[src/rtl/ddr3_read_phase_trainer.sv]
// DDR3 read-clock phase trainer: sweeps eight clock phases, runs read-compare
// tests at each one, then steps the clock back to the centre of the widest passing window.
module ddr3_read_phase_trainer #(
    parameter int STEP_HOLD       = 4,
    parameter int SETTLE_CYCLES   = 64,
    parameter int TESTS_PER_PHASE = 4,
    parameter int TIMEOUT         = 1024
) (
    input  logic       clk,
    input  logic       rst,
    input  logic       start,
    input  logic       pll_locked,
    input  logic       test_done,
    input  logic       test_pass,
    output logic       test_req,
    output logic       phase_step,
    output logic       phase_updn,
    output logic [2:0] cur_phase,
    output logic [7:0] pass_map,
    output logic [2:0] best_phase,
    output logic       busy,
    output logic       done,
    output logic       fail,
    output logic [1:0] err
);

    localparam int CW = $clog2(TIMEOUT + SETTLE_CYCLES + STEP_HOLD + 1);
    localparam int PW = $clog2(TESTS_PER_PHASE + 1);

    typedef enum logic [3:0] {
        IDLE, WAIT_LOCK, TEST_REQ, TEST_WAIT, STEP_SETUP, STEP_HI,
        STEP_LO, SETTLE, EVAL, MOVE, DONE, FAIL
    } state_t;

    state_t      state_q, state_d;
    logic [CW-1:0] cnt_q, cnt_d;
    logic [PW-1:0] pcnt_q, pcnt_d;
    logic [3:0]  nphase_q, nphase_d;
    logic        move_q, move_d;
    logic        start_q;
    logic        test_req_q, test_req_d;
    logic        phase_step_q, phase_step_d;
    logic        phase_updn_q, phase_updn_d;
    logic [2:0]  cur_phase_q, cur_phase_d;
    logic [7:0]  pass_map_q, pass_map_d;
    logic [2:0]  best_phase_q, best_phase_d;
    logic        busy_q, busy_d;
    logic        done_q, done_d;
    logic        fail_q, fail_d;
    logic [1:0]  err_q, err_d;
    logic        lock_lost;

    // Centre of the longest circular run of ones; ties keep the lowest start.
    function automatic logic [2:0] pick_best(input logic [7:0] m);
        logic [3:0] best_len;
        logic [3:0] len;
        logic [2:0] best_start;
        logic [2:0] idx;
        logic       run;
        best_len   = 4'd0;
        best_start = 3'd0;
        for (int s = 0; s < 8; s++) begin
            len = 4'd0;
            run = 1'b1;
            for (int k = 0; k < 8; k++) begin
                idx = 3'(s + k);
                if (run && m[idx]) len = len + 4'd1;
                else run = 1'b0;
            end
            if (len > best_len) begin
                best_len   = len;
                best_start = 3'(s);
            end
        end
        return best_start + 3'((best_len - 4'd1) >> 1);
    endfunction

    assign lock_lost = !pll_locked && (state_q inside {TEST_REQ, TEST_WAIT,
        STEP_SETUP, STEP_HI, STEP_LO, SETTLE, EVAL, MOVE});

    // Next-state and next-output computation for the whole trainer.
    always_comb begin
        state_d      = state_q;
        cnt_d        = cnt_q;
        pcnt_d       = pcnt_q;
        nphase_d     = nphase_q;
        move_d       = move_q;
        phase_updn_d = phase_updn_q;
        cur_phase_d  = cur_phase_q;
        pass_map_d   = pass_map_q;
        best_phase_d = best_phase_q;
        done_d       = done_q;
        fail_d       = fail_q;
        err_d        = err_q;
        if (lock_lost) begin
            state_d = FAIL;
            fail_d  = 1'b1;
            err_d   = 2'd2;
        end else begin
            unique case (state_q)
                IDLE: begin
                    if (start && !start_q) begin
                        state_d    = WAIT_LOCK;
                        pass_map_d = 8'h00;
                        done_d     = 1'b0;
                        fail_d     = 1'b0;
                        err_d      = 2'd0;
                        nphase_d   = 4'd0;
                        move_d     = 1'b0;
                    end
                end
                WAIT_LOCK: begin
                    if (pll_locked) begin
                        state_d = TEST_REQ;
                        pcnt_d  = '0;
                    end
                end
                TEST_REQ: begin
                    state_d = TEST_WAIT;
                    cnt_d   = CW'(1);
                end
                TEST_WAIT: begin
                    if (test_done) begin
                        if (!test_pass || pcnt_q == PW'(TESTS_PER_PHASE - 1)) begin
                            pass_map_d[cur_phase_q] = test_pass;
                            state_d      = STEP_SETUP;
                            phase_updn_d = 1'b1;
                            nphase_d     = nphase_q + 4'd1;
                        end else begin
                            pcnt_d  = pcnt_q + PW'(1);
                            state_d = TEST_REQ;
                        end
                    end else if (cnt_q == CW'(TIMEOUT - 1)) begin
                        state_d = FAIL;
                        fail_d  = 1'b1;
                        err_d   = 2'd3;
                    end else begin
                        cnt_d = cnt_q + CW'(1);
                    end
                end
                STEP_SETUP: begin
                    state_d     = STEP_HI;
                    cnt_d       = '0;
                    cur_phase_d = phase_updn_q ? cur_phase_q + 3'd1
                                               : cur_phase_q - 3'd1;
                end
                STEP_HI: begin
                    if (cnt_q == CW'(STEP_HOLD - 1)) begin
                        state_d = STEP_LO;
                        cnt_d   = '0;
                    end else begin
                        cnt_d = cnt_q + CW'(1);
                    end
                end
                STEP_LO: begin
                    if (cnt_q == CW'(STEP_HOLD - 1)) begin
                        state_d = SETTLE;
                        cnt_d   = '0;
                    end else begin
                        cnt_d = cnt_q + CW'(1);
                    end
                end
                SETTLE: begin
                    if (cnt_q == CW'(SETTLE_CYCLES - 1)) begin
                        cnt_d = '0;
                        if (move_q) begin
                            state_d = MOVE;
                        end else if (nphase_q == 4'd8) begin
                            state_d = EVAL;
                        end else begin
                            state_d = TEST_REQ;
                            pcnt_d  = '0;
                        end
                    end else begin
                        cnt_d = cnt_q + CW'(1);
                    end
                end
                EVAL: begin
                    if (pass_map_q == 8'h00) begin
                        state_d = FAIL;
                        fail_d  = 1'b1;
                        err_d   = 2'd1;
                    end else begin
                        best_phase_d = pick_best(pass_map_q);
                        move_d       = 1'b1;
                        state_d      = MOVE;
                    end
                end
                MOVE: begin
                    if (cur_phase_q == best_phase_q) begin
                        state_d = DONE;
                        done_d  = 1'b1;
                    end else begin
                        state_d      = STEP_SETUP;
                        phase_updn_d = (best_phase_q <= 3'd4);
                    end
                end
                DONE:    state_d = IDLE;
                FAIL:    state_d = IDLE;
                default: state_d = IDLE;
            endcase
        end
        test_req_d   = (state_d == TEST_REQ);
        phase_step_d = (state_d == STEP_HI);
        busy_d       = !(state_d inside {IDLE, DONE, FAIL});
    end

    // State and registered outputs; reset clears everything to zero.
    always_ff @(posedge clk) begin
        if (rst) begin
            state_q      <= IDLE;
            cnt_q        <= '0;
            pcnt_q       <= '0;
            nphase_q     <= 4'd0;
            move_q       <= 1'b0;
            start_q      <= 1'b0;
            test_req_q   <= 1'b0;
            phase_step_q <= 1'b0;
            phase_updn_q <= 1'b0;
            cur_phase_q  <= 3'd0;
            pass_map_q   <= 8'h00;
            best_phase_q <= 3'd0;
            busy_q       <= 1'b0;
            done_q       <= 1'b0;
            fail_q       <= 1'b0;
            err_q        <= 2'd0;
        end else begin
            state_q      <= state_d;
            cnt_q        <= cnt_d;
            pcnt_q       <= pcnt_d;
            nphase_q     <= nphase_d;
            move_q       <= move_d;
            start_q      <= start;
            test_req_q   <= test_req_d;
            phase_step_q <= phase_step_d;
            phase_updn_q <= phase_updn_d;
            cur_phase_q  <= cur_phase_d;
            pass_map_q   <= pass_map_d;
            best_phase_q <= best_phase_d;
            busy_q       <= busy_d;
            done_q       <= done_d;
            fail_q       <= fail_d;
            err_q        <= err_d;
        end
    end

    assign test_req   = test_req_q;
    assign phase_step = phase_step_q;
    assign phase_updn = phase_updn_q;
    assign cur_phase  = cur_phase_q;
    assign pass_map   = pass_map_q;
    assign best_phase = best_phase_q;
    assign busy       = busy_q;
    assign done       = done_q;
    assign fail       = fail_q;
    assign err        = err_q;

endmodule

[config.mk]
export PLATFORM = ihp-sg13g2
export DESIGN_NAME = ddr3_read_phase_trainer
export DESIGN_NICKNAME = d
export VERILOG_FILES = /design/src/rtl/ddr3_read_phase_trainer.sv
export SDC_FILE = /design/constraint.sdc
export NUM_CORES = 1
export LEC_CHECK = 0
export BUFFER_PORTS_ARGS = -buffer_cell sg13g2_buf_1
export CAP_MARGIN = 20
export CORE_UTILIZATION = 40
export CTS_BUF_LIST = sg13g2_buf_16
export CTS_CLUSTER_DIAMETER = 40
export DETAILED_ROUTE_END_ITERATION = 10
export GPL_TIMING_DRIVEN = 0
export SETUP_SLACK_MARGIN = 0.3
export SLEW_MARGIN = 20
export SYNTH_ARGS = -nofsm -noshare
export SYNTH_HDL_FRONTEND = slang
export SYNTH_SLANG_ARGS = --single-unit
[constraint.sdc]
create_clock -name clk -period 3.8 [get_ports clk]
set_clock_uncertainty 0.05 [all_clocks]
set_input_delay 0.57 -clock clk [delete_from_list [all_inputs] [get_ports clk]]
set_output_delay 0.57 -clock clk [all_outputs]
set_load 0.005 [all_outputs]
==> results.toml, run 1 <==
[place]
place_congestion = 0.508
dp_hpwl_mm = 14.8
placed_cells = 730
dpl_worst_slack_ps = 548
portBuffers = 24

[setup_path]
critPathArrivalTime_ps = 3180
cp.buffers_inverters = 5
cp_common_cell = "o21ai_1"
path_max_fanout = 8
endpoint_kind = "register"
crit_type = "register to register"
cp_slowest_cell = "nor4_2"
crit_chain = "buf_4, buf_1, buf_4, buf_1, nand2_1, a221oi_1, o21ai_1, a21oi_2, o21ai_1, and2_1, nor4_2, a21o_1, and4_1, buf_8, o21ai_1, a221oi_1, a21oi_1, nor4_2"
critPathMaxStageDelay_ps = 230
cp_top_family = "compound AO/OA/AOI/OAI gates"
required_ps = 3780
startpoint_type = "register"

[drt]
top_layer_used = "Metal5"
drt_iter0_drc = 414
drcViolationCount = 0
wl_metal3_mm = 8.57
wl_metal2_mm = 8.64
wl_metal4_mm = 1.14
wl_mm = 18.4
ant_nets = 0
dr.pass1.iters = 5
viasPerCell = 6.59
num_vias = 4898
routedWlPerCell_um = 24.8

[clock_tree]
path_clk_slew_ps = 20
cts_tree = "built"
cts_buffer_depth = 2
post_cts_resized = 0
clk_latency_ps = 160
cts_buffers = 9
root_buffer = "buf_16"
hold_buffers = 0
h-tree-depth = 3
clock-sinks = 46

[timing]
setup_viol = 0
finalHoldViolCount = 0
finalMaxSlewViolations = 0
drv_fanout = 0
clock.fmax_ghz = 0.313
period_share_pct = 84.1
timing.slew.headroom_pct = 81.5
worst_pin_slew_ps = 464
fin_setup_tns_ps = 0
rsz0062_at_grt = "false"
setup_ws_ps = 603
holdWs_ps = 250
period_needed_ps = 3200

[cells_and_area]
fin_cells = 743
multi_input_area_sq_mm = 0.00486
fin_nets = 749
fillers = 1192
register_area_sq_mm = 0.00225
areaGrowthSynthToFinish_pct = 14.7
drive_gt1_share_pct = 4.85
diodes = 0

[synthesis]
synth_area_leader_cell = "dfrbpq_1"
ys_seq_area_share_pct = 28.9
synth_top_area_share_pct = 28.9
ys_seq_elements = 46
ys_types = 36
avgSynthCellArea_sq_um = 12.3
syn-cell-area_sq_mm = 0.00780
yosys_warnings = 1
syn-instance-count = 632
yosys-top-cells-area = "dfrbpq_1, o21ai_1, nor2_1"

[worst_hold_path]
hold_class = "register to register"

[floorplanning]
die_h_um = 175
core_region_area_sq_mm = 0.0189
die_w_um = 175
nWellTaps = 0
initial_core_util_pct = 41.2
placementRows = 36
dieArea_sq_mm = 0.0305
pin_count = 28

[flow_run]
maxCapViolCount = 0

[pwr]
peakVddDrop_mv = 3.98
leakage_nw = 660
powerDensity_mw_per_mm2 = 178
fin_total_pwr_mw = 1.59

[global_routing]
antenna_found_initial = 0
grt_usage_pct = 8.29
grt_max_degree = 9
grt_pass1_vias = 4773
grt_overflow_total = 0
grt_pass1_wl_mm = 29.8

[outcome]
status = "complete, no violations"
[logic make-up (layout without fill, tap and decap cells)]
group | Yosys count | after routing | synth area share (%)
simple gates | 310 | 310 | 35.7
compound gates | 179 | 179 | 22.9
buf+inv | 77 | 143 | 8.68
flops | 46 | 46 | 28.9
xor+xnor | 15 | 15 | 2.79
mux | 4 | 4 | 0.931
other cells | 1 | 46 | 0.0931
[sequential cells by signal, indices dropped and copies added, names as in the netlist]
signal	flops
best_phase	3
busy	1
cnt_q	11
cur_phase	3
done	1
err	2
fail	1
move_q	1
nphase_q	4
pass_map	8
pcnt_q	3
phase_step	1
phase_updn	1
start_q	1
state_q	4
test_req	1
[placed cells by master, fill, tap and decap left out, drive strengths merged, types with 6 or more instances in the layout]
cell	n
dfrbpq	46
a221oi	14
nand2b	20
and3	6
o21ai	66
nor4	12
nand4	22
nand2	62
nor3	18
a22oi	26
and4	10
nor2b	20
a21oi	64
nor2	83
a21o	9
nand3	21
inv	27
tiehi	46
and2	22
buf	116
xnor2	10
[synth_stat cells]
cell / number
a21o_1: 8
a21o_2: 1
a21oi_1: 63
a21oi_2: 1
a221oi_1: 14
a22oi_1: 26
and2_1: 22
and3_1: 6
and4_1: 10
buf_1: 35
buf_16: 2
buf_2: 9
buf_4: 3
buf_8: 3
dfrbpq_1: 46
inv_1: 25
mux2_1: 4
nand2_1: 59
nand2_2: 3
nand2b_1: 20
nand3_1: 21
nand3b_1: 4
nand4_1: 22
nor2_1: 81
nor2_2: 2
nor2b_1: 20
nor3_1: 18
nor4_1: 9
nor4_2: 3
o21ai_1: 66
or2_1: 3
or3_1: 5
or4_1: 2
tiehi: 1
xnor2_1: 10
xor2_1: 5
[through the flow]
stage / utilization [%] / cell area [sq um]
final: 47.2 / 8940
after global routing: 47.2 / 8940
after CTS: 47.1 / 8930
after detailed placement: 44.9 / 8510
after global placement: 43.8 / 8300
after floorplan: - / 8120
[worst register-to-register path, stage by stage, from the launching register on]
cell and delay [ps]:
dfrbpq_1 180, buf_4 90, buf_1 170, buf_4 150
buf_1 190, nand2_1 200, a221oi_1 180, o21ai_1 180
a21oi_2 200, o21ai_1 130, and2_1 120, nor4_2 230
a21o_1 180, and4_1 180, buf_8 80, o21ai_1 90
a221oi_1 210, a21oi_1 120, nor4_2 130
[power by group]
part           internal, mW  switching, mW
combinational         0.125          0.243
sequential            0.716         0.0120
clock                 0.345          0.149
total                  1.19          0.404
[cell type report]
type                       count  share of cell area [%]
inverter                      25                    1.52
clock inverter                 2                   0.122
timing repair buffer          55                    4.46
clock buffer                   9                    4.57
multi-input combinational    508                    54.3
buffer                        52                    6.05
tie                           46                    3.73
sequential                    46                    25.2
[final timing paths]
kind | from | to | slack (ps) | cells after the start
setup / recovery | pass_map[0] | best_phase[2] | 600 | 18
hold reg to reg | pcnt_q[2] | pcnt_q[2] | 250 | 2
setup reg to reg | pass_map[0] | best_phase[2] | 600 | 18
hold / removal | pcnt_q[2] | pcnt_q[2] | 250 | 2
[routing by layer]
layer / track usage, % / vias to the layer above
Metal1: - / 2437
Metal2: 20.1 / 2225
Metal3: 13.4 / 229
Metal4: 0.282 / 7
Metal5: 0.127 / -
[repair_timing]
| action | CTS | global route |
|---|---|---|
| setup buffers | 0 | 2 |
| endpoints found under the setup margin | 0 | 1 |
| endpoints found under the hold margin | 0 | 0 |
Note: power is estimated with default switching activity, not from simulation.
==> run 2: changes to the inputs <==
==> constraint.sdc (replaced) <==
create_clock -name clk -period 2.6 [get_ports clk]
set_clock_uncertainty 0.05 [all_clocks]
set_input_delay 0.39 -clock clk [delete_from_list [all_inputs] [get_ports clk]]
set_output_delay 0.39 -clock clk [all_outputs]
set_load 0.005 [all_outputs]
==> run 2 against run 1 <==
  * The flow now finishes with violations (negative setup slack)
  * Die area did not move
  * Clock-buffer cell count stayed put
  * Clock power up 50%
  * Non-clock buffer count rose by 83
  * Combinational power up 50%
  * Cell count up 12%
  * Sequential cell count stayed put
  * Critical path depth increased by 2
  * Via count rose by 10%
  * Worst setup slack got worse by 730 ps
  * Critical endpoint unchanged
  * Largest cell class unchanged
==> results.toml, run 2 (synthesized netlist as in run 1, its figures left out) <==
[setup_path]
endpoint_kind = "register"
cp.buffers_inverters = 7
cp_top_family = "compound AO/OA/AOI/OAI gates"
crit_type = "register to register"
startpoint_type = "register"
critPathArrivalTime_ps = 2700
cp_slowest_cell = "dfrbpq_2"
required_ps = 2580
crit_start = "pass_map[5]"
reg2reg_depth = 20
crit_chain = "buf_16, buf_4, and2_1, buf_2, a21oi_2, a22oi_1, buf_1, a21oi_2, buf_2, a21oi_1, a221oi_1, nor4_2, buf_1, a21o_2, and4_1, buf_8, o21ai_1, a221oi_1, a21oi_1, nor4_2"
path_depth = 20
regToRegStartpoint = "pass_map[5]"
critPathMaxStageDelay_ps = 220
r2r-end = "best_phase[2]"
endpoint = "best_phase[2]"
path_max_fanout = 8
r2r_slack_ps = -130

[global_routing]
grt_pass1_wl_mm = 33.2
grt_pass1_vias = 5177
metal2_usage_pct = 23.4
busiest_layer = "Metal2"
grt_max_degree = 9
grtUsagemetal4_pct = 0.845
use_metal3_pct = 13.8
antenna_found_initial = 0
grt_usage_pct = 9.20
grt_overflow_total = 0

[place]
dpl_cell_area_sq_mm = 0.00857
place_congestion = 0.488
placed_cells = 730
portBuffers = 24
dp_hpwl_mm = 14.6

[floorplanning]
initial_core_util_pct = 41.2
nWellTaps = 0
pin_count = 28
die_w_um = 175
die_h_um = 175
placementRows = 36
core_region_area_sq_mm = 0.0189
dieArea_sq_mm = 0.0305

[drt]
wl_metal4_mm = 1.86
wl_metal3_mm = 8.88
dr.pass1.iters = 4
num_vias = 5399
wl_metal2_mm = 9.74
viasPerCell = 6.50
routedWlPerCell_um = 24.7
drcViolationCount = 0
wl_mm = 20.5
drt_iter0_drc = 444
ant_nets = 0

[flow_run]
maxCapViolCount = 0

[cells_and_area]
diodes = 0
regMostFlops = "cnt_q"
largest_reg_flops = 11
fin_nets = 832
final_area_sq_mm = 0.0102
layout_common_cells = "buf_1, nor2_1, o21ai_1"
areaGrowthSynthToFinish_pct = 30.6
drive_gt1_share_pct = 12.9
final_common_cell = "buf_1"
fillers = 1095
fin_cells = 831

[clock_tree]
cts_buffer_depth = 2
hold_buffers = 0
root_buffer = "buf_16"
clk_latency_ps = 160
h-tree-depth = 3
cts_tree = "built"
clock-sinks = 46
path_clk_slew_ps = 20
cts_buffers = 9

[timing]
finalMaxSlewViolations = 0
setup_viol = 2
timing.slew.headroom_pct = 87.2
period_needed_ps = 2730
period_share_pct = 105
holdWs_ps = 232
clock.fmax_ghz = 0.367
worst_pin_slew_ps = 321
setup_ws_ps = -126
rsz0062_at_grt = "true"
drv_fanout = 0
finalHoldViolCount = 0

[worst_hold_path]
hold_class = "register to register"

[outcome]
status = "finished with violations"
violations = "negative setup slack"

[pwr]
leakage_nw = 608
peakVddDrop_mv = 5.99
powerDensity_mw_per_mm2 = 232
==> run 2: cell types whose count changed in the layout (fill, tap and decap cells not counted), moves of 5 or more <==
cell | before | now
nor2_2 | 2 | 7
buf_8 | 3 | 11
nor2_1 | 81 | 76
buf_4 | 3 | 13
dfrbpq_1 | 46 | 39
buf_2 | 9 | 19
a21oi_2 | 1 | 8
nand2_2 | 3 | 9
dfrbpq_2 | 0 | 7
a21oi_1 | 63 | 56
buf_1 | 90 | 139
buf_16 | 11 | 17
nand2_1 | 59 | 53
==> run 2: worst min-delay path, cell delays in order, from the launching register on <==
cell	delay [ps]
dfrbpq_1	180
nand2b_1	40
a21oi_1	30
==> run 2: report_power, final <==
part	switching [mW]	total, mW	internal (mW)
logic	0.360	0.554	0.193
registers	0.0193	1.07	1.05
clock network	0.230	0.742	0.511
==> run 2: final cells by class <==
class	count	area (sq um)	area share [%]
repair buffers	138	1310	12.9
tie cells	46	334	3.28
clock buffers	9	408	4.01
multi-input cells	508	5000	49.1
clock inverters	7	38.1	0.374
flip-flops and latches	46	2270	22.3
inverters	25	142	1.39
plain buffers	52	680	6.68
==> run 2: worst min path at each step <==
stage	start	end	slack, ps	depth (start not counted)
floorplan	pcnt_q[2]	pcnt_q[2]	210	2
global placement	pcnt_q[2]	pcnt_q[2]	220	2
detailed placement	pcnt_q[2]	pcnt_q[2]	220	2
CTS	pcnt_q[2]	pcnt_q[2]	230	2
global route	pcnt_q[2]	pcnt_q[2]	260	2
finish	pcnt_q[2]	pcnt_q[2]	230	2
==> run 2: timing repair <==
action / 4_1_cts / 5_1_grt
resized for setup: 76 / 10
hold endpoints to repair: 0 / 0
pin swaps: 54 / 22
setup buffers: 76 / 9
endpoints found under the setup margin: 3 / 13
==> run 2: routing by layer <==
metal	part of all wire, %	vias up
Metal5	0.23	-
Metal4	9.1	5
Metal3	43	328
Metal2	47	2458
Metal1	-	2608
==> run 2: per-stage QoR <==
step                setup slack (ps)  utilization (%)  power, mW  TNS [ps]
floorplan                        253                -       1.45         0
global placement                -196             44.1       1.58      -287
detailed placement              -585             45.3       1.60     -1360
CTS                             5.92             53.2       2.35         0
global route                    -328             53.7       2.47      -721
finish                          -126             53.7       2.36      -246
==> run 3: changes to the inputs <==
--- a/config.mk
+++ b/config.mk
@@ -11,9 +11,9 @@
 export CTS_BUF_LIST = sg13g2_buf_16
 export CTS_CLUSTER_DIAMETER = 40
 export DETAILED_ROUTE_END_ITERATION = 10
-export GPL_TIMING_DRIVEN = 0
+export GPL_TIMING_DRIVEN = 1
 export SETUP_SLACK_MARGIN = 0.3
-export SLEW_MARGIN = 20
+export SLEW_MARGIN = 0
 export SYNTH_ARGS = -nofsm -noshare
 export SYNTH_HDL_FRONTEND = slang
 export SYNTH_SLANG_ARGS = --single-unit
==> constraint.sdc (replaced) <==
create_clock -name clk -period 2.3 [get_ports clk]
set_clock_uncertainty 0.05 [all_clocks]
set_input_delay 0.345 -clock clk [delete_from_list [all_inputs] [get_ports clk]]
set_output_delay 0.345 -clock clk [all_outputs]
set_load 0.005 [all_outputs]
==> run 3 against run 2 <==
  * Cell count is 3.0% higher
  * Global-route usage down 0.80 points
  * First-iteration DRC count is 22% lower
  * Sequential share of layout area increased by 0.76 points
  * Non-clock buffer count increased by 25
  * Critical path type unchanged
  * The flow still finishes with violations (negative setup slack)
==> results.toml, run 3 (synthesized netlist as in run 1, its figures left out) <==
[outcome]
status = "finished with violations"
violations = "negative setup slack"

[clock_tree]
hold_buffers = 0
path_clk_slew_ps = 20
h-tree-depth = 3
cts_tree = "built"
root_buffer = "buf_16"
clk_latency_ps = 160
cts_buffer_depth = 2
cts_buffers = 9
clock-sinks = 46

[cells_and_area]
register_area_sq_mm = 0.00227
drive_gt1_share_pct = 9.46
layout_common_cells = "buf_1, nor2_1, o21ai_1"
final_area_sq_mm = 0.00987
fin_nets = 857
fillers = 1180
largest_reg_flops = 11
final_common_cell = "buf_1"
regMostFlops = "cnt_q"
multi_input_area_sq_mm = 0.00494
fin_cells = 856
diodes = 0
areaGrowthSynthToFinish_pct = 26.6

[place]
place_congestion = 0.489
placed_cells = 808
dpl_worst_slack_ps = -232
dpl_cell_area_sq_mm = 0.00902
portBuffers = 27
dp_hpwl_mm = 15.1

[timing]
setup_viol = 3
rsz0062_at_grt = "true"
setup_ws_ps = -309
finalMaxSlewViolations = 0
timing.slew.headroom_pct = 88.3
finalHoldViolCount = 0
drv_fanout = 0
period_share_pct = 113
clock.fmax_ghz = 0.383
holdWs_ps = 234
worst_pin_slew_ps = 292
period_needed_ps = 2610

[global_routing]
grt_overflow_total = 0
grt_pass1_vias = 5027
grt_pass1_wl_mm = 30.8
grt_max_degree = 9
antenna_found_initial = 0
grt_usage_pct = 8.41

[drt]
drt_iter0_drc = 346
dr.pass1.iters = 4
ant_nets = 0
num_vias = 5286
viasPerCell = 6.18
wl_mm = 18.9
drcViolationCount = 0
routedWlPerCell_um = 22.1

[floorplanning]
die_w_um = 175
initial_core_util_pct = 41.2
pin_count = 28
dieArea_sq_mm = 0.0305
placementRows = 36
nWellTaps = 0
die_h_um = 175
core_region_area_sq_mm = 0.0189

[flow_run]
maxCapViolCount = 0

[setup_path]
endpoint_kind = "register"
startpoint_type = "register"
critPathArrivalTime_ps = 2580
crit_type = "register to register"
required_ps = 2270
path_max_fanout = 6

[pwr]
powerDensity_mw_per_mm2 = 268
fin_total_pwr_mw = 2.65
peakVddDrop_mv = 9.46
leakage_nw = 604

[worst_hold_path]
hold_class = "register to register"
run 3: cell count changes in the layout (fill, tap and decap cells not counted), moves of 4 or more:
cell | previous run | this run
buf_4 | 13 | 3
buf_1 | 139 | 184
buf_16 | 17 | 9
buf_8 | 11 | 7
run 3: cell type report:
class | instances | share of cell area, %
Multi-Input combinational cell | 508 | 50.1
Timing Repair Buffer | 215 | 17.6
Sequential cell | 46 | 23.0
Inverter | 25 | 1.40
Tie cell | 46 | 3.38
Clock buffer | 9 | 4.14
Clock inverter | 7 | 0.386
run 3: power breakdown:
group	total, mW	switching, mW	internal [mW]
Clock	0.835	0.257	0.577
Sequential	1.23	0.0442	1.19
Combinational	0.584	0.375	0.208
Total	2.65	0.677	1.97
run 3: final timing paths:
check / startpoint / to / slack [ps] / cells past startpoint
worst min-delay path: pcnt_q[2] / pcnt_q[2] / 230 / 2
worst min register to register: pcnt_q[2] / pcnt_q[2] / 230 / 2
worst max register to register: pass_map[5] / best_phase[2] / -310 / 15
worst max-delay path: pass_map[5] / best_phase[2] / -310 / 15
run 3: metal layers:
metal   up-vias  track usage, %  wire [um]
Metal1     2663               -          -
Metal2     2402            21.4       9430
Metal3      218            13.0       8280
Metal4        3           0.193       1170
Metal5        -               0         36
run 3: critical path: stages, from the launching register on:
cell	delay [ps]
dfrbpq_2	240
buf_2	110
nand4_1	160
buf_2	140
nor2_1	90
nor3_1	90
a221oi_1	230
a221oi_1	140
buf_2	120
nor4_2	220
a21o_2	180
and4_1	190
o21ai_1	90
a221oi_1	190
a21oi_1	120
nor4_2	120
run 3: what timing repair did:
action,in CTS,in global routing
pin swaps,19,22
endpoints found under the setup margin,6,19
gates resized for setup,12,27
setup buffers,14,18
run 3: per-stage QoR:
step | setup TNS (ps) | util (%)
floorplan | -45.3 | -
global placement | -408 | 47.6
detailed placement | -621 | 47.6
CTS | -463 | 50.9
global route | -1370 | 52.1
finish | -800 | 52.1
